File: src/rtl/sigmoid_pwl_pipe_if.sv
// Stream interface of the piecewise-linear activation unit: input and output
// valid/ready channels plus the saturation counter readout.
interface sigmoid_pwl_pipe_if #(
    parameter int DATA_W = 16,
    parameter int CNT_W  = 16
);
    logic              in_valid;
    logic              in_ready;
    logic [DATA_W-1:0] in_data;
    logic              in_mode;
    logic              out_valid;
    logic              out_ready;
    logic [DATA_W-1:0] out_data;
    logic [CNT_W-1:0]  sat_count;

    // Producer/consumer side (testbench or surrounding datapath)
    modport master (
        output in_valid, in_data, in_mode, out_ready,
        input  in_ready, out_valid, out_data, sat_count
    );

    // Activation unit side
    modport slave (
        input  in_valid, in_data, in_mode, out_ready,
        output in_ready, out_valid, out_data, sat_count
    );
endinterface

File: src/rtl/sigmoid_pwl_pipe.sv
// Three-stage pipelined piecewise-linear sigmoid/tanh unit.
// Stage 1 folds the sample to a magnitude and picks a segment, stage 2 applies
// the gradient/offset of that segment, stage 3 undoes the symmetry fold and maps
// to the tanh range when requested. A single enable advances all stages.
module sigmoid_pwl_pipe #(
    parameter int DATA_W = 16,
    parameter int FRAC_W = 8,
    parameter int CNT_W  = 16
) (
    input  logic              clk,
    input  logic              rst,
    sigmoid_pwl_pipe_if.slave bus
);
    localparam int M_W    = DATA_W + 1;      // magnitude keeps 2^(DATA_W-1) exact
    localparam int K_W    = M_W - FRAC_W;    // integer part of the magnitude
    localparam int PROD_W = M_W + 8;         // magnitude times a Q0.8 gradient
    localparam int Q_W    = DATA_W + 2;      // headroom for ONE - p and 2q
    localparam logic [Q_W-1:0] ONE = Q_W'(64'd1 << FRAC_W);

    // Segment gradients in Q0.8
    function automatic logic [7:0] grad(input logic [2:0] s);
        case (s)
            3'd0:    return 8'h3B;
            3'd1:    return 8'h26;
            3'd2:    return 8'h12;
            3'd3:    return 8'h08;
            3'd4:    return 8'h03;
            default: return 8'h01;
        endcase
    endfunction

    // Segment offsets in Q0.8
    function automatic logic [7:0] offs(input logic [2:0] s);
        case (s)
            3'd0:    return 8'h80;
            3'd1:    return 8'h90;
            3'd2:    return 8'hBD;
            3'd3:    return 8'hDD;
            3'd4:    return 8'hF0;
            default: return 8'hF9;
        endcase
    endfunction

    logic                  w_en;
    logic                  w_ovf;
    logic [DATA_W-1:0]     w_xp;
    logic [M_W-1:0]        w_xp_ext;
    logic [M_W-1:0]        w_mag;
    logic [K_W-1:0]        w_k;
    logic                  w_sat1;
    logic [PROD_W-1:0]     w_prod;
    logic [Q_W-1:0]        w_p;
    logic signed [Q_W-1:0] w_q;
    logic signed [Q_W-1:0] w_qc;
    logic signed [Q_W-1:0] w_y;

    logic                  r1_valid, r1_sgn, r1_sat, r1_mode;
    logic [2:0]            r1_seg;
    logic [M_W-1:0]        r1_mag;
    logic                  r2_valid, r2_sgn, r2_sat, r2_mode;
    logic [Q_W-1:0]        r2_p;
    logic                  r_out_valid, r_out_sat;
    logic [DATA_W-1:0]     r_out_data;
    logic [CNT_W-1:0]      r_sat_count;

    // The whole pipe moves whenever the output register is free or being drained
    assign w_en          = bus.out_ready | ~r_out_valid;
    assign bus.in_ready  = w_en;
    assign bus.out_valid = r_out_valid;
    assign bus.out_data  = r_out_data;
    assign bus.sat_count = r_sat_count;

    // Stage 1 logic: optional doubling with saturation, sign/magnitude split, segment pick
    // NOTE: every signal is assigned on every path through this block, so no latch is inferred.
    always_comb begin
        w_ovf = bus.in_data[DATA_W-1] ^ bus.in_data[DATA_W-2];
        if (!bus.in_mode)
            w_xp = bus.in_data;
        else if (w_ovf)
            w_xp = {bus.in_data[DATA_W-1], {(DATA_W-1){~bus.in_data[DATA_W-1]}}};
        else
            w_xp = {bus.in_data[DATA_W-2:0], 1'b0};
        w_xp_ext = {w_xp[DATA_W-1], w_xp};
        w_mag    = w_xp[DATA_W-1] ? (~w_xp_ext + M_W'(1)) : w_xp_ext;
        w_k      = w_mag[M_W-1:FRAC_W];
        w_sat1   = (w_k > K_W'(5));
    end

    // Stage 2 logic: gradient times magnitude plus offset, or ONE when saturated
    always_comb begin
        w_prod = PROD_W'(r1_mag) * PROD_W'(grad(r1_seg));
        if (r1_sat)
            w_p = ONE;
        else
            w_p = Q_W'(w_prod >> 8) + (Q_W'(offs(r1_seg)) << (FRAC_W - 8));
    end

    // Stage 3 logic: mirror negative inputs, clamp to [0, ONE], remap for tanh
    always_comb begin
        w_q = r2_sgn ? $signed(ONE - r2_p) : $signed(r2_p);
        if (w_q[Q_W-1])
            w_qc = '0;
        else if (w_q > $signed(ONE))
            w_qc = $signed(ONE);
        else
            w_qc = w_q;
        w_y = r2_mode ? ((w_qc <<< 1) - $signed(ONE)) : w_qc;
    end

    // Valid chain and output register; reset discards everything in flight
    // NOTE: sequential state uses non-blocking assignments so every stage samples pre-edge values.
    always_ff @(posedge clk) begin
        if (rst) begin
            r1_valid    <= 1'b0;
            r2_valid    <= 1'b0;
            r_out_valid <= 1'b0;
            r_out_data  <= '0;
            r_out_sat   <= 1'b0;
        end else if (w_en) begin
            r1_valid    <= bus.in_valid;
            r2_valid    <= r1_valid;
            r_out_valid <= r2_valid;
            r_out_data  <= w_y[DATA_W-1:0];
            r_out_sat   <= r2_valid & r2_sat;
        end
    end

    // Intermediate datapath registers; their contents are qualified by the valid chain
    // NOTE: no reset here on purpose -- a stale value is never observed because its valid bit is cleared.
    always_ff @(posedge clk) begin
        if (w_en) begin
            r1_sgn  <= w_xp[DATA_W-1];
            r1_seg  <= w_k[2:0];
            r1_mag  <= w_mag;
            r1_sat  <= w_sat1;
            r1_mode <= bus.in_mode;
            r2_p    <= w_p;
            r2_sgn  <= r1_sgn;
            r2_sat  <= r1_sat;
            r2_mode <= r1_mode;
        end
    end

    // Count saturated samples as they leave, sticking at the maximum
    always_ff @(posedge clk) begin
        if (rst)
            r_sat_count <= '0;
        else if (r_out_valid && bus.out_ready && r_out_sat && (r_sat_count != '1))
            r_sat_count <= r_sat_count + CNT_W'(1);
    end
endmodule

File: src/flat_wrapper.sv
// flat-port wrapper written by rule: the top's interface ports become plain ports
module sigmoid_pwl_pipe_flat 
#(
    parameter int DATA_W = 16,
    parameter int FRAC_W = 8,
    parameter int CNT_W  = 16
)
  (clk, rst, bus_in_valid, bus_in_data, bus_in_mode, bus_out_ready, bus_in_ready, bus_out_valid, bus_out_data, bus_sat_count);
  sigmoid_pwl_pipe_if #(.DATA_W(DATA_W), .CNT_W(CNT_W)) bus_i ();
  input  logic clk;
  input  logic rst;
  input wire logic [$bits(bus_i.in_valid)-1:0] bus_in_valid;
  input wire logic [$bits(bus_i.in_data)-1:0] bus_in_data;
  input wire logic [$bits(bus_i.in_mode)-1:0] bus_in_mode;
  input wire logic [$bits(bus_i.out_ready)-1:0] bus_out_ready;
  output wire logic [$bits(bus_i.in_ready)-1:0] bus_in_ready;
  output wire logic [$bits(bus_i.out_valid)-1:0] bus_out_valid;
  output wire logic [$bits(bus_i.out_data)-1:0] bus_out_data;
  output wire logic [$bits(bus_i.sat_count)-1:0] bus_sat_count;
  assign bus_i.in_valid = bus_in_valid;
  assign bus_i.in_data = bus_in_data;
  assign bus_i.in_mode = bus_in_mode;
  assign bus_i.out_ready = bus_out_ready;
  assign bus_in_ready = bus_i.in_ready;
  assign bus_out_valid = bus_i.out_valid;
  assign bus_out_data = bus_i.out_data;
  assign bus_sat_count = bus_i.sat_count;
  sigmoid_pwl_pipe #(.DATA_W(DATA_W), .FRAC_W(FRAC_W), .CNT_W(CNT_W)) u_core (.clk(clk), .rst(rst), .bus(bus_i));
endmodule
File: config.mk
export PLATFORM = asap7
export DESIGN_NAME = sigmoid_pwl_pipe_flat
export DESIGN_NICKNAME = d
export VERILOG_FILES = /design/src/rtl/sigmoid_pwl_pipe_if.sv /design/src/rtl/sigmoid_pwl_pipe.sv /design/src/flat_wrapper.sv
export SDC_FILE = /design/constraint.sdc
export NUM_CORES = 1
export LEC_CHECK = 0
export BUFFER_PORTS_ARGS = -buffer_cell BUFx2_ASAP7_75t_R
export CELL_PAD_IN_SITES_DETAIL_PLACEMENT = 0
export CELL_PAD_IN_SITES_GLOBAL_PLACEMENT = 1
export CORE_MARGIN = 1
export CORE_UTILIZATION = 45
export CORNER = TC
export CTS_BUF_LIST = BUFx8_ASAP7_75t_R BUFx16f_ASAP7_75t_R
export DETAILED_ROUTE_END_ITERATION = 10
export GPL_ROUTABILITY_DRIVEN = 0
export PLACE_DENSITY = 0.87
export SYNTH_ARGS = -nofsm -noshare
export SYNTH_HDL_FRONTEND = slang
export SYNTH_SLANG_ARGS = --single-unit
File: constraint.sdc
# times in ps, capacitances in fF
create_clock -name clk -period 1140 [get_ports clk]
set_input_delay 0 -clock clk [delete_from_list [all_inputs] [get_ports clk]]
set_output_delay 0 -clock clk [all_outputs]
set_load 1 [all_outputs]
File: asap7_excerpts/config.mk
# Some lines of asap7/config.mk
# A value set with ?= is a default, which the design's own settings replace.
export DONT_USE_CELLS          = *x1p*_ASAP7* *xp*_ASAP7*
export DONT_USE_CELLS          += SDF* ICG*
export IO_PLACER_H             ?= M4
export IO_PLACER_V             ?= M5
export MIN_ROUTING_LAYER       ?= M2
export MIN_CLK_ROUTING_LAYER   ?= M4
export MAX_ROUTING_LAYER       ?= M7
File: asap7_excerpts/tech.lef
# Some lines of asap7/lef/asap7_tech_1x_201209.lef
LAYER M2
  TYPE ROUTING ;
  DIRECTION HORIZONTAL ;
  WIDTH 0.018 ;
  PITCH 0.045 0.036 ;
END M2
LAYER M3
  TYPE ROUTING ;
  DIRECTION VERTICAL ;
  PITCH 0.036 ;
  WIDTH 0.018 ;
END M3
LAYER M4
  TYPE ROUTING ;
  DIRECTION HORIZONTAL ;
  PITCH 0.048 ;
  WIDTH 0.024 ;
END M4
LAYER M5
  TYPE ROUTING ;
  DIRECTION VERTICAL ;
  PITCH 0.048 ;
  WIDTH 0.024 ;
END M5
LAYER M6
  TYPE ROUTING ;
  DIRECTION HORIZONTAL ;
  PITCH 0.064 ;
  WIDTH 0.032 ;
END M6
LAYER M7
  TYPE ROUTING ;
  DIRECTION VERTICAL ;
  PITCH 0.064 ;
  WIDTH 0.032 ;
  TYPE ROUTING ;
  DIRECTION VERTICAL ;
END M7
# Some lines of asap7/lef/asap7sc7p5t_28_R_1x_220121a.lef
SITE asap7sc7p5t
  CLASS CORE ;
  SIZE 0.054 BY 0.270 ;
END asap7sc7p5t
File: asap7_excerpts/setRC.tcl
# Some lines of asap7/setRC.tcl
# Resistance in kohm and capacitance in fF, per um of wire. Final timing uses extracted values instead.
set_layer_rc -layer M2 -resistance 4.62311E-02 -capacitance 1.84542E-01
set_layer_rc -layer M3 -resistance 3.63251E-02 -capacitance 1.53955E-01
set_layer_rc -layer M4 -resistance 2.03083E-02 -capacitance 1.89434E-01
set_layer_rc -layer M5 -resistance 1.93005E-02 -capacitance 1.71593E-01
set_layer_rc -layer M6 -resistance 1.18619E-02 -capacitance 1.76146E-01
set_layer_rc -layer M7 -resistance 1.25311E-02 -capacitance 1.47030E-01
set_wire_rc -signal -resistance 3.23151E-02 -capacitance 1.73323E-01
set_wire_rc -clock -resistance 5.13971E-02 -capacitance 1.44549E-01
File: asap7_excerpts/cells.lib
/* Excerpt of the cell library that the flow read, with its values unchanged. Cells: for some kinds
   of gate, the type with the most total area after synthesis of the first run. Some cells of the
   worst setup path after layout of the first run are included. Delay tables are given for some arcs
   of that path, cut to the rows and columns near its slews and loads. Of an arc's conditions, only
   those that set its delay on the path are kept. All files have the units and conditions of the
   first. Other cells, attributes and tables are omitted. */
/* asap7/lib/NLDM/asap7sc7p5t_AO_RVT_TT_nldm_211120.lib.gz */
library (asap7sc7p5t_AO_RVT_TT_nldm_211120) {
  delay_model : table_lookup;
  capacitive_load_unit (1,ff);
  leakage_power_unit : "1pW";
  time_unit : "1ps";
  voltage_unit : "1V";
  nom_temperature : 25;
  nom_voltage : 0.7;
  operating_conditions (PVT_0P7V_25C) {
    process : 1;
    temperature : 25;
    voltage : 0.7;
  }
  lu_table_template (delay_template_7x7_x1) {
    variable_1 : input_net_transition;
    variable_2 : total_output_net_capacitance;
  }
  cell (AO21x1_ASAP7_75t_R) {
    area : 0.08748;
    leakage_power () {
      value : 121.333;
    }
    pin (Y) {
      direction : output;
      function : "(A1 * A2) + (B)";
    }
    pin (A1) {
      direction : input;
      capacitance : 0.556025;
    }
    pin (A2) {
      direction : input;
      capacitance : 0.57002;
    }
    pin (B) {
      direction : input;
      capacitance : 0.570737;
    }
  }
  cell (AO221x2_ASAP7_75t_R) {
    area : 0.16038;
    pin (Y) {
      direction : output;
      function : "(A1 * A2) + (B1 * B2) + (C)";
      timing () {
        related_pin : "C";
        timing_sense : positive_unate;
        timing_type : combinational;
        when : "(A1 * !A2 * B1 * !B2)";
        cell_fall (delay_template_7x7_x1) {
          index_1 ("10, 20");
          index_2 ("1.44, 2.88");
          values ( \
            "37.1842, 41.3602", \
            "39.6526, 43.8206" \
          );
        }
      }
    }
    pin (A1) {
      direction : input;
      capacitance : 0.47135;
    }
    pin (A2) {
      direction : input;
      capacitance : 0.437134;
    }
    pin (B1) {
      direction : input;
      capacitance : 0.517559;
    }
    pin (B2) {
      direction : input;
      capacitance : 0.484716;
    }
    pin (C) {
      direction : input;
      capacitance : 0.481283;
    }
  }
}
/* asap7/lib/NLDM/asap7sc7p5t_INVBUF_RVT_TT_nldm_220122.lib.gz */
library (asap7sc7p5t_INVBUF_RVT_TT_nldm_211120) {
  lu_table_template (delay_template_7x7_x1) {
    variable_1 : input_net_transition;
    variable_2 : total_output_net_capacitance;
  }
  cell (INVx1_ASAP7_75t_R) {
    area : 0.04374;
    pin (Y) {
      direction : output;
      function : "!A";
      timing () {
        related_pin : "A";
        timing_sense : negative_unate;
        timing_type : combinational;
        cell_rise (delay_template_7x7_x1) {
          index_1 ("10, 20, 40, 80");
          index_2 ("1.44, 2.88");
          values ( \
            "11.6159, 17.3129", \
            "15.2686, 21.1646", \
            "20.6986, 28.2361", \
            "28.1233, 38.7407" \
          );
        }
      }
    }
    pin (A) {
      direction : input;
      capacitance : 0.619928;
    }
  }
}
/* asap7/lib/NLDM/asap7sc7p5t_SEQ_RVT_TT_nldm_220123.lib */
library (asap7sc7p5t_SEQ_RVT_TT_nldm_220123) {
  cell (DFFHQNx1_ASAP7_75t_R) {
    area : 0.2916;
    leakage_power () {
      value : 229.737;
    }
    pin (QN) {
      direction : output;
      function : "IQN";
    }
    pin (CLK) {
      direction : input;
      capacitance : 0.474736;
    }
    pin (D) {
      direction : input;
      capacitance : 0.558822;
    }
    ff (IQN,IQNN) {
      clocked_on : "CLK";
      next_state : "!D";
    }
  }
}
/* asap7/lib/NLDM/asap7sc7p5t_SIMPLE_RVT_TT_nldm_211120.lib.gz */
library (asap7sc7p5t_SIMPLE_RVT_TT_nldm_211120) {
  lu_table_template (delay_template_7x7_x1) {
    variable_1 : input_net_transition;
    variable_2 : total_output_net_capacitance;
  }
  cell (AND3x1_ASAP7_75t_R) {
    area : 0.08748;
    leakage_power () {
      value : 100.76;
    }
    pin (Y) {
      direction : output;
      function : "(A * B * C)";
      timing () {
        related_pin : "C";
        timing_sense : positive_unate;
        timing_type : combinational;
        cell_rise (delay_template_7x7_x1) {
          index_1 ("10, 20, 40, 80");
          index_2 ("2.88, 5.76, 11.52");
          values ( \
            "34.4878, 46.3021, 69.1707", \
            "36.2138, 48.0218, 70.8849", \
            "39.3041, 51.1692, 74.0579", \
            "43.9505, 56.0574, 79.0223" \
          );
        }
      }
    }
    pin (A) {
      direction : input;
      capacitance : 0.589755;
    }
    pin (B) {
      direction : input;
      capacitance : 0.553015;
    }
    pin (C) {
      direction : input;
      capacitance : 0.55229;
    }
  }
  cell (FAx1_ASAP7_75t_R) {
    area : 0.20412;
    leakage_power () {
      value : 212.189;
    }
    pin (CON) {
      direction : output;
      function : "(!A * !B) + (!A * !CI) + (!B * !CI)";
    }
    pin (SN) {
      direction : output;
      function : "(A * B * !CI) + (A * !B * CI) + (!A * B * CI) + (!A * !B * !CI)";
      timing () {
        related_pin : "B";
        timing_sense : positive_unate;
        timing_type : combinational;
        when : "(A * !CI)";
        cell_fall (delay_template_7x7_x1) {
          index_1 ("10, 20");
          index_2 ("2.88, 5.76, 11.52");
          values ( \
            "79.4036, 132.903, 239.666", \
            "82.1265, 135.714, 242.549" \
          );
        }
      }
    }
    pin (A) {
      direction : input;
      capacitance : 1.82696;
    }
    pin (B) {
      direction : input;
      capacitance : 1.99671;
    }
    pin (CI) {
      direction : input;
      capacitance : 1.49446;
    }
  }
  cell (NOR2x1_ASAP7_75t_R) {
    area : 0.08748;
    pin (Y) {
      direction : output;
      function : "(!A * !B)";
      timing () {
        related_pin : "B";
        timing_sense : negative_unate;
        timing_type : combinational;
        cell_fall (delay_template_7x7_x1) {
          index_1 ("40, 80");
          index_2 ("1.44, 2.88");
          values ( \
            "19.5744, 26.2043", \
            "25.9605, 35.1044" \
          );
        }
      }
    }
    pin (A) {
      direction : input;
      capacitance : 1.00136;
    }
    pin (B) {
      direction : input;
      capacitance : 1.01718;
    }
  }
  cell (XNOR2x2_ASAP7_75t_R) {
    area : 0.16038;
    leakage_power () {
      value : 236.537;
    }
    pin (Y) {
      direction : output;
      function : "(A * B) + (!A * !B)";
      timing () {
        related_pin : "B";
        timing_sense : negative_unate;
        timing_type : combinational;
        when : "!A";
        cell_rise (delay_template_7x7_x1) {
          index_1 ("80, 160");
          index_2 ("1.44, 2.88");
          values ( \
            "44.5061, 47.8157", \
            "53.7529, 57.0743" \
          );
        }
      }
    }
    pin (A) {
      direction : input;
      capacitance : 0.972655;
    }
    pin (B) {
      direction : input;
      capacitance : 0.940348;
    }
  }
}
==> Cells and area after synthesis of the first run, for the excerpt's cell types <==
{ "synth_cell_usage": {"columns": ["lib_cell", "n", "area_um2"], "rows": [
  ["DFFHQNx1", 67, 19.537],
  ["XNOR2x2", 52, 8.340],
  ["AO21x1", 91, 7.961],
  ["AND3x1", 78, 6.823],
  ["FAx1", 31, 6.328],
  ["INVx1", 107, 4.680],
  ["NOR2x1", 40, 3.499],
  ["AO221x2", 2, 0.321],
  ["types not in the excerpt (31)", 511, 53.494],
  ["total", 979, 110.983]
]} }

==> Worst setup path after layout of the first run, arc by arc <==
Loads are pin plus wire capacitance. Wire resistance can move a delay away from a plain table lookup.
{ "layout_launch": {"path_type": "reg2reg", "launch_clock_arrival_ps": 55.8} }
{ "layout_arcs": {"columns": ["lib_cell", "pins", "edges", "input_wire_delay_ps", "in_slew_ps", "load_fF", "cell_delay_ps"], "rows": [
  ["DFFHQNx1", "CLK->QN", "rise->fall", 0.0, 15.9, 12.02, 96.7],
  ["NAND2x1", "A->Y", "fall->rise", 0.3, 97.2, 4.53, 56.2],
  ["AND3x1", "C->Y", "rise->rise", 0.4, 66.2, 7.54, 61.2],
  ["NOR2x1", "B->Y", "rise->fall", 0.6, 73.9, 1.86, 27.5],
  ["FAx1", "A->SN", "fall->fall", 0.1, 34.3, 1.76, 65.3],
  ["XNOR2x2", "A->Y", "fall->rise", 0.1, 56.5, 1.07, 38.4],
  ["XNOR2x2", "B->Y", "rise->fall", 0.1, 11.7, 2.03, 37.5],
  ["FAx1", "B->SN", "fall->fall", 0.1, 14.2, 3.69, 94.7],
  ["XNOR2x2", "B->Y", "fall->rise", 0.3, 110.8, 0.60, 46.1],
  ["AND3x1", "C->Y", "rise->rise", 0.0, 12.0, 2.94, 35.0],
  ["AND3x1", "B->Y", "rise->rise", 0.1, 31.9, 0.73, 28.7],
  ["OA21x2", "B->Y", "rise->rise", 0.1, 13.0, 0.71, 21.8],
  ["[3 not listed]", null, null, null, null, null, null],
  ["XNOR2x2", "B->Y", "rise->fall", 0.1, 17.4, 1.62, 37.9],
  ["INVx1", "A->Y", "fall->rise", 0.2, 12.7, 1.54, 13.0],
  ["AND2x2", "A->Y", "rise->rise", 0.0, 17.1, 1.56, 22.8],
  ["FAx1", "CI->CON", "rise->fall", 0.1, 12.4, 0.67, 16.2],
  ["INVx1", "A->Y", "fall->rise", 0.0, 23.4, 1.84, 17.9],
  ["AND5x1", "A->Y", "rise->rise", 0.1, 22.1, 1.21, 40.4],
  ["AOI21x1", "B->Y", "rise->fall", 0.1, 21.1, 1.21, 12.7],
  ["OR5x1", "E->Y", "fall->fall", 0.1, 19.5, 1.78, 54.5],
  ["AO221x2", "B1->Y", "fall->fall", 0.1, 24.4, 2.72, 42.4],
  ["AO31x2", "A3->Y", "fall->fall", 0.1, 19.1, 3.06, 27.4],
  ["OA211x2", "A2->Y", "fall->fall", 0.1, 15.0, 0.77, 32.5],
  ["AO221x2", "C->Y", "fall->fall", 0.1, 13.1, 0.64, 35.6]
]} }
{ "layout_capture": {"t_arrival_ps": 1081.5, "required_time_ps": 1188.3, "setup_slack_ps": 106.8} }

==> impl_metrics.csv, run 1 <==
group,metric,value,unit
placement,placedCellCount,1089,
yosys,yosysTopAreaCell,"DFFHQNx1",
timing,setup_ws,107,ps
timing,clock-skew-final,5.00,ps
critical_path,start_kind,"flop",
final_layout,drive_above_1_share,35.8,%
power,finalPower,0.642,mW
timing,drv_slew,0,
routing,avgViaCountPerCell,7.64,
timing,relSlewSlack,43.9,%
critical_path,path_class,"reg2reg",
power,ir_drop,1730,uV
routing,post_drt_wl_per_cell,2.02,um
timing,finalSetupViolCount,0,
power,power.density,5490,mW/mm2
yosys,syn_inst,979,
critical_path,endpoint_kind,"flop",
global_route,grt_use_total,8.64,%
timing,worst_pin_slew,179,ps
final_layout,finalNetCount,1047,
critical_path,crit_fanout,14,
die,die_y,17.7,um
clock_tree,cts.sinks,67,
global_route,grt_max_degree,48,
yosys,yosysSeqAreaShare,17.6,%
hold_path,hold_class,"in2reg",
critical_path,slowest_delay,97,ps
timing,rsz0062_at_grt,"false",
clock_tree,cts_buffer_depth,2,
placement,preCtsSetupSlack,115,ps
final_layout,antennaDiodeCount,0,
final_layout,instances_no_fill,1114,
die,initial_core_util,46.0,%
yosys,ys.flop_type,"DFFHQNx1",
routing,route.m3.wl,1120,um
routing,drc,0,
timing,finalCritPeriodShare,90.6,%
yosys,synthArstFlopShare,0,%
clock_tree,cts_hold_buf,8,
yosys,netlist_top_cells_count,"INVx1, AO21x1, AND3x1, DFFHQNx1, AND2x2",
routing,wl,2250,um
yosys,synth_top_area_share,17.6,%
timing,timing.fmax,968,MHz
power,p_leak,101,nW
clock_tree,ctsResizeCount,0,
routing,vias,8510,
routing,wl_m2,917,um
routing,route.m4.wl,175,um
clock_tree,clockRootBuffer,"BUFx8",
timing,tns,0,ps
placement,hpwl,1780,um
yosys,syn-cell-area,111,um2
clock_tree,htreeDepth,3,
routing,drt_iter0_drc,219,
timing,period_minus_slack,1033,ps
die,ios,55,
yosys,syn_area_per_cell,0.113,um2
clock_tree,clk_latency,56,ps
routing,first_pass_iters,5,
global_route,grt_pass1_wl,3680,um
yosys,synth_nets,1031,
clock_tree,cts-buffers-inserted,9,
critical_path,worstPathArrival,1082,ps
timing,hold_viol_final,0,
die,die_area,313,um2
critical_path,slowest_stage,"DFFHQNx1",
global_route,gr-total-overflow,0,
clock_tree,clk_pin_slew,16,ps
routing,ant_nets,0,
yosys,yosysMostFrequentCell,"INVx1",
die,dieWidth,17.7,um
yosys,synthTopCellsByArea,"DFFHQNx1, XNOR2x2, AO21x1",
clock_tree,cts_setup_buffers,0,
die,core_area,241,um2
yosys,yosys_register_bits,67,
yosys,yosysUniqueCellTypes,39,
run,max_cap_violations,0,
final_layout,syn2layout_area_growth,5.28,%
clock_tree,cts_tree,"built",
placement,portBuffers,54,
critical_path,worst_path_most_repeated_cell,"XNOR2x2",
final_layout,finish.utilization,48.5,%
global_route,grt_pass1_vias,7544,
die,std_cell_rows,57,
yosys,ys_warn_count,1,
run_status,status,"finished clean",
critical_path,cp.required,1188,ps
-- metal layers --
metal / part of all wire, % / vias to the layer above / global-route usage, %
M1: - / 3332 / -
M2: 41 / 4703 / 21.6
M3: 50 / 422 / 17.3
M4: 7.8 / 53 / 1.57
M5: 1.6 / 0 / 1.50
M6: 0 / 0 / 0
M7: 0 / - / 0
-- placed cells by master (no fill, tap or decap), types with 23 or more instances in the layout --
cell type  count
AND2x2        59
XNOR2x2       52
BUFx2         63
OR3x1         54
OA21x2        39
DFFHQNx1      67
AND3x1        78
OR2x2         30
AO21x1        91
MAJx2         27
FAx1          31
OAI21x1       23
NAND2x1       57
INVx1        108
OA211x2       34
NOR2x1        40
-- where the power goes --
part	internal [mW]	total, mW	switching (mW)
combinational	0.236	0.479	0.243
clock	0.0424	0.0697	0.0274
sequential	0.0802	0.0929	0.0126
-- path summary, 6_finish.rpt --
| kind | startpoint | slack, ps | endpoint | depth (start not counted) |
|---|---|---|---|---|
| setup / recovery | u_core.r1_mag[8]$_DFFE_PP_ | 107 | u_core.r2_p[11]$_SDFFCE_PP0P_ | 26 |
| hold / removal | bus_in_data[13] | 3 | u_core.r1_mag[13]$_DFFE_PP_ | 4 |
| setup reg to reg | u_core.r1_mag[8]$_DFFE_PP_ | 107 | u_core.r2_p[11]$_SDFFCE_PP0P_ | 26 |
| hold reg to reg | u_core.r2_p[10]$_SDFFCE_PP0P_ | 52 | u_core.r2_p[10]$_SDFFCE_PP0P_ | 1 |
-- registers in the layout, indices dropped and copies added (netlist names) --
signal / count
u_core.r2_valid: 1
u_core.r1_valid: 1
u_core.r1_sat: 1
u_core.r_out_sat: 1
u_core.r1_mag: 16
u_core.bus.out_valid: 1
u_core.r2_p: 15
u_core.bus.sat_count: 16
u_core.r2_mode: 1
u_core.r1_mode: 1
u_core.bus.out_data: 10
u_core.r2_sgn: 1
u_core.r1_sgn: 1
u_core.r2_sat: 1
-- cell families (layout without fill, tap and decap cells) --
logic type      count (synthesis)  count (layout)  synth area share (%)
flops                          67              67                  17.6
xor+xnor                       75              75                  10.9
fa+ha+maj                      58              58                  8.89
buf+inv                       174             195                  9.17
compound gates                249             249                  24.5
simple gates                  356             356                  28.9
-- worst max-delay path: cells and delay by family, from the launching register on --
kind | cells | cell delay, ps
xor gates and xnor gates | 4 | 160
buffers and inverters | 2 | 31
DFF | 1 | 97
adders and majority gates | 3 | 176
and+or+nand+nor | 10 | 367
AOI/OAI and AO/OA | 7 | 191
-- through the flow --
step | hold slack (ps) | cell area [um2]
6_report | 3.08 | 117
3_3_place_gp | 29.7 | 114
4_1_cts | 1.17 | 117
5_1_grt | 3.85 | 117
3_5_place_dp | 28.9 | 114
2_1_floorplan | 13.2 | 111
-- cell type report --
| cell class | instances | area [um2] |
|---|---|---|
| Clock buffer | 12 | 2.39 |
| Tap cell | 114 | 3.32 |
| Multi-Input combinational cell | 738 | 81.3 |
| Sequential cell | 67 | 19.5 |
| Timing Repair Buffer | 71 | 5.35 |
| Clock inverter | 4 | 0.219 |
| Fill cell | 1322 | 124 |
| Inverter | 108 | 4.75 |
(Power assumes the default switching activity.)
==> inputs of run 2 (changes only) <==
--- a/config.mk
+++ b/config.mk
@@ -9,4 +9,5 @@
 export CELL_PAD_IN_SITES_DETAIL_PLACEMENT = 0
 export CELL_PAD_IN_SITES_GLOBAL_PLACEMENT = 1
+export CORE_ASPECT_RATIO = 0.7
 export CORE_MARGIN = 1
 export CORE_UTILIZATION = 45
==> constraint.sdc (replaced) <==
# times in ps, capacitances in fF
create_clock -name clk -period 1255 [get_ports clk]
set_input_delay 251 -clock clk [delete_from_list [all_inputs] [get_ports clk]]
set_output_delay 251 -clock clk [all_outputs]
set_load 1 [all_outputs]
==> impl_metrics.csv, run 2 (synthesis gave the netlist of run 1 again) <==
group,metric,value,unit
timing,rsz0062_at_grt,"false",
routing,post_drt_wl_per_cell,2.13,um
timing,finalCritPeriodShare,85.9,%
run_status,status,"finished clean",
clock_tree,clockRootBuffer,"BUFx8",
final_layout,syn2layout_area_growth,3.94,%
timing,clock-skew-final,3.54,ps
placement,portBuffers,54,
global_route,gr-total-overflow,0,
hold_path,hold_class,"reg2reg",
power,power.density,5020,mW/mm2
routing,first_pass_iters,6,
clock_tree,htreeDepth,3,
final_layout,antennaDiodeCount,0,
placement,place_area,113,um2
final_layout,final_cell_mix,"INVx1, AO21x1, AND3x1",
timing,relSlewSlack,48.4,%
timing,hold_viol_final,0,
timing,timing.fmax,928,MHz
final_layout,fillerInstances,1233,
hold_path,min_from,"u_core.r2_p[10]$_SDFFCE_PP0P_",
power,p_leak,100,nW
final_layout,multi_input_area,81.3,um2
run,max_cap_violations,0,
routing,maxUsedRoutingLayer,"M5",
routing,avgViaCountPerCell,8.01,
final_layout,drive_above_1_share,35.4,%
timing,drv_slew,0,
final_layout,instances_no_fill,1087,
routing,drc,0,
clock_tree,cts_buffer_depth,2,
critical_path,start_kind,"flop",
timing,worst_pin_slew,165,ps
placement,placedCellCount,1071,
routing,vias,8709,
placement,preCtsSetupSlack,191,ps
timing,finalSetupViolCount,0,
routing,ant_nets,0,
global_route,grt_pass1_wl,3690,um
hold_path,holdPathStages,1,
critical_path,worstPathArrival,1127,ps
final_layout,regArea,19.5,um2
critical_path,slowest_stage,"DFFHQNx1",
clock_tree,clk_pin_slew,17,ps
hold_path,hold_end,"u_core.r2_p[10]$_SDFFCE_PP0P_",
routing,route.m4.wl,290,um
die,ios,55,
clock_tree,cts_tree,"built",
die,die_y,15.1,um
critical_path,cp.required,1305,ps
timing,tns,0,ps
critical_path,rrSetupSlack,178,ps
critical_path,slowest_delay,100,ps
die,std_cell_rows,48,
clock_tree,cts_setup_buffers,0,
critical_path,worstReg2RegStart,"u_core.r1_mag[8]$_DFFE_PP_",
final_layout,stdcell_area,115,um2
critical_path,worst_path_most_repeated_cell,"XNOR2x2",
placement,hpwl,1790,um
clock_tree,cts.sinks,67,
final_layout,finalNetCount,1038,
clock_tree,cts-buffers-inserted,9,
global_route,grt_use_total,8.89,%
global_route,grt_max_degree,47,
routing,drt_iter0_drc,271,
global_route,grt_pass1_vias,7447,
routing,wl,2320,um
timing,setup_ws,178,ps
critical_path,path_class,"reg2reg",
die,die_area,314,um2
timing,period_minus_slack,1077,ps
power,ir_drop,1890,uV
clock_tree,cts_hold_buf,0,
clock_tree,clk_latency,55,ps
die,initial_core_util,45.7,%
critical_path,crit_fanout,18,
die,core_area,243,um2
critical_path,r2r_end,"u_core.r2_p[11]$_SDFFCE_PP0P_",
routing,wl_m2,1030,um
final_layout,layout.cells.most_common,"INVx1",
final_layout,finish.utilization,47.5,%
critical_path,endpoint_kind,"flop",
critical_path,reg2reg_depth,26,
routing,route.m3.wl,967,um
die,dieWidth,20.8,um
clock_tree,ctsResizeCount,0,
## run 2: changes by cell type in the layout (fill, tap and decap cells not counted), sizes merged
cell	delta
BUF	-10
INV	+1
## run 2: worst max path at each step
stage | start | endpoint | slack, ps | cells past startpoint
floorplan | u_core.r1_mag[10]$_DFFE_PP_ | u_core.r2_p[11]$_SDFFCE_PP0P_ | 296 | 28
global placement | u_core.r1_mag[8]$_DFFE_PP_ | u_core.r2_p[11]$_SDFFCE_PP0P_ | 207 | 26
detailed placement | u_core.r1_mag[8]$_DFFE_PP_ | u_core.r2_p[11]$_SDFFCE_PP0P_ | 191 | 26
CTS | u_core.r1_mag[8]$_DFFE_PP_ | u_core.r2_p[11]$_SDFFCE_PP0P_ | 186 | 26
global route | u_core.r1_mag[8]$_DFFE_PP_ | u_core.r2_p[11]$_SDFFCE_PP0P_ | 136 | 26
finish | u_core.r1_mag[8]$_DFFE_PP_ | u_core.r2_p[11]$_SDFFCE_PP0P_ | 178 | 26
## run 2: report_power, final
group	leakage, nW	total, mW	internal (mW)	switching [mW]
clock network	3.14	0.0577	0.0316	0.0261
logic	82.2	0.438	0.214	0.224
registers	14.9	0.0840	0.0728	0.0111
total	100	0.579	0.318	0.261
## run 2: layer usage
| layer | vias up | global-route usage [%] |
|---|---|---|
| M7 | - | 0 |
| M6 | 0 | 0 |
| M5 | 0 | 1.33 |
| M4 | 49 | 2.70 |
| M3 | 557 | 14.7 |
| M2 | 4789 | 24.7 |
| M1 | 3314 | - |
## run 2: worst max-delay path, delay by kind of cell (launching register included)
family / cells / cell delay (ps)
buffers and inverters: 2 / 31
AND/OR/NAND/NOR: 10 / 409
AO/OA/AOI/OAI: 7 / 192
adder cells (fa/ha/maj): 3 / 174
XOR/XNOR: 4 / 159
flip-flops: 1 / 100
## run 2: final cells by class
cell class	instances	share of cell area, %
Multi-Input combinational cell	738	70.4
Clock buffer	11	1.67
Clock inverter	5	0.379
Tap cell	96	2.43
Inverter	108	4.12
Sequential cell	67	16.9
Timing Repair Buffer	62	4.02
## run 2: metrics by stage
step,power [mW],hold WS (ps)
2_1_floorplan,0.484,50.1
3_3_place_gp,0.520,51.5
3_5_place_dp,0.522,52.2
4_1_cts,0.579,52.3
5_1_grt,0.601,54.2
6_report,0.579,52.0
==> inputs of run 3 (changes only) <==
Clock period 1255 ps to 1230 ps, I/O delays scaled along.
==> impl_metrics.csv, run 3 (synthesis gave the netlist of run 1 again) <==
group,metric,value,unit
timing,timing.fmax,910,MHz
timing,worst_pin_slew,200,ps
global_route,use_m3,14.1,%
global_route,grt_pass1_wl,3650,um
critical_path,endpoint_kind,"flop",
final_layout,antennaDiodeCount,0,
global_route,grtUsagem2,24.2,%
placement,hpwl,1800,um
timing,rsz0062_at_grt,"false",
final_layout,syn2layout_area_growth,3.92,%
clock_tree,clockRootBuffer,"BUFx8",
die,dieWidth,20.8,um
clock_tree,ctsResizeCount,0,
power,power.density,5140,mW/mm2
critical_path,slowest_delay,114,ps
routing,drc,0,
placement,preCtsSetupSlack,141,ps
die,initial_core_util,45.7,%
routing,drt_iter0_drc,267,
critical_path,worstPathArrival,1148,ps
clock_tree,cts_tree,"built",
power,ir_drop,1840,uV
timing,clock-skew-final,3.73,ps
timing,relSlewSlack,37.5,%
die,core_area,243,um2
final_layout,instances_no_fill,1084,
timing,finalCritPeriodShare,89.3,%
power,switchingPower,0.263,mW
timing,period_minus_slack,1098,ps
power,sequentialPowerShare,14.7,%
final_layout,layout.cells.most_common,"INVx1",
clock_tree,cts_buffer_depth,2,
timing,setup_ws,132,ps
global_route,grt_pass1_vias,7219,
run_status,status,"finished clean",
routing,vias,8624,
clock_tree,clk_latency,55,ps
timing,tns,0,ps
power,pwr-share-comb,74.6,%
global_route,grt_use_total,8.77,%
critical_path,slowest_stage,"DFFHQNx1",
placement,placedCellCount,1068,
timing,whs,52.7,ps
global_route,gr-total-overflow,0,
global_route,use_m4,3.13,%
critical_path,start_kind,"flop",
die,std_cell_rows,48,
timing,hold_viol_final,0,
global_route,grt_max_degree,47,
clock_tree,cts.sinks,67,
die,die_y,15.1,um
final_layout,fillerInstances,1295,
power,netSwitchingFraction,44.4,%
clock_tree,htreeDepth,3,
die,ios,55,
routing,post_drt_wl_per_cell,2.11,um
routing,ant_nets,0,
routing,avgViaCountPerCell,7.96,
power,p_clk_share,10.7,%
routing,wl,2290,um
timing,finalSetupViolCount,0,
critical_path,path_class,"reg2reg",
clock_tree,cts_setup_buffers,0,
clock_tree,clk_pin_slew,15,ps
routing,first_pass_iters,4,
hold_path,hold_class,"reg2reg",
critical_path,worst_path_most_repeated_cell,"XNOR2x2",
timing,drv_slew,0,
power,p_leak,100,nW
power,p_int,0.329,mW
critical_path,crit_fanout,22,
clock_tree,cts-buffers-inserted,9,
critical_path,cp.required,1279,ps
die,die_area,314,um2
final_layout,finalNetCount,1035,
run,max_cap_violations,0,
final_layout,final_cell_mix,"INVx1, AO21x1, AND3x1",
clock_tree,cts_hold_buf,0,
global_route,top_usage_layer,"M2",
final_layout,drive_above_1_share,35.2,%
placement,portBuffers,54,
[run 3: cell types whose count changed in the layout (fill, tap and decap cells not counted)]
cell / change
BUFx3: -3
BUFx16f: +1
INVx3: -1
INVx5: +1
INVx6: -1
[run 3: power groups by stage]
| stage | sequential, mW | clock (mW) | combinational, mW |
|---|---|---|---|
| 6_report | 0.0872 | 0.0633 | 0.442 |
| 5_1_grt | 0.0878 | 0.0662 | 0.462 |
| 4_1_cts | 0.0870 | 0.0640 | 0.442 |
| 3_5_place_dp | 0.0891 | 0 | 0.441 |
| 3_3_place_gp | 0.0891 | 0 | 0.440 |
| 2_1_floorplan | 0.0807 | 0 | 0.414 |
[run 3: per-layer routing]
layer	wire length [um]	share of wire [%]
M6	0	0
M5	37	1.6
M7	0	0
M4	300	13
M2	996	44
M3	950	42
[run 3: final timing paths]
path / from / end / slack [ps] / depth (start not counted)
worst max-delay path: u_core.r1_mag[8]$_DFFE_PP_ / u_core.r2_p[11]$_SDFFCE_PP0P_ / 132 / 26
worst min-delay path: u_core.r2_p[10]$_SDFFCE_PP0P_ / u_core.r2_p[10]$_SDFFCE_PP0P_ / 53 / 1
worst max register to register: u_core.r1_mag[8]$_DFFE_PP_ / u_core.r2_p[11]$_SDFFCE_PP0P_ / 132 / 26
worst min register to register: u_core.r2_p[10]$_SDFFCE_PP0P_ / u_core.r2_p[10]$_SDFFCE_PP0P_ / 53 / 1
[run 3: stage by stage]
stage | utilization (%) | area, um2 | total power, mW
2_1_floorplan | - | 111 | 0.494
3_3_place_gp | 46.4 | 113 | 0.529
3_5_place_dp | 46.4 | 113 | 0.530
4_1_cts | 47.5 | 115 | 0.593
5_1_grt | 47.5 | 115 | 0.616
6_report | 47.5 | 115 | 0.593
[run 3: layout make-up]
type	count	area, um2	area share [%]
inverter	108	4.75	4.12
timing repair buffer	59	4.37	3.79
tap	96	2.80	2.43
clock inverter	4	0.350	0.303
sequential	67	19.5	16.9
multi-input combinational	738	81.3	70.5
clock buffer	12	2.25	1.95
[run 3: critical path: cells and delay by family (launching register included)]
kind | cells | cell delay (ps)
AOI/OAI and AO/OA | 7 | 190
xor gates and xnor gates | 4 | 160
adders and majority gates | 3 | 174
buffers and inverters | 2 | 31
DFF | 1 | 114
and+or+nand+nor | 10 | 418
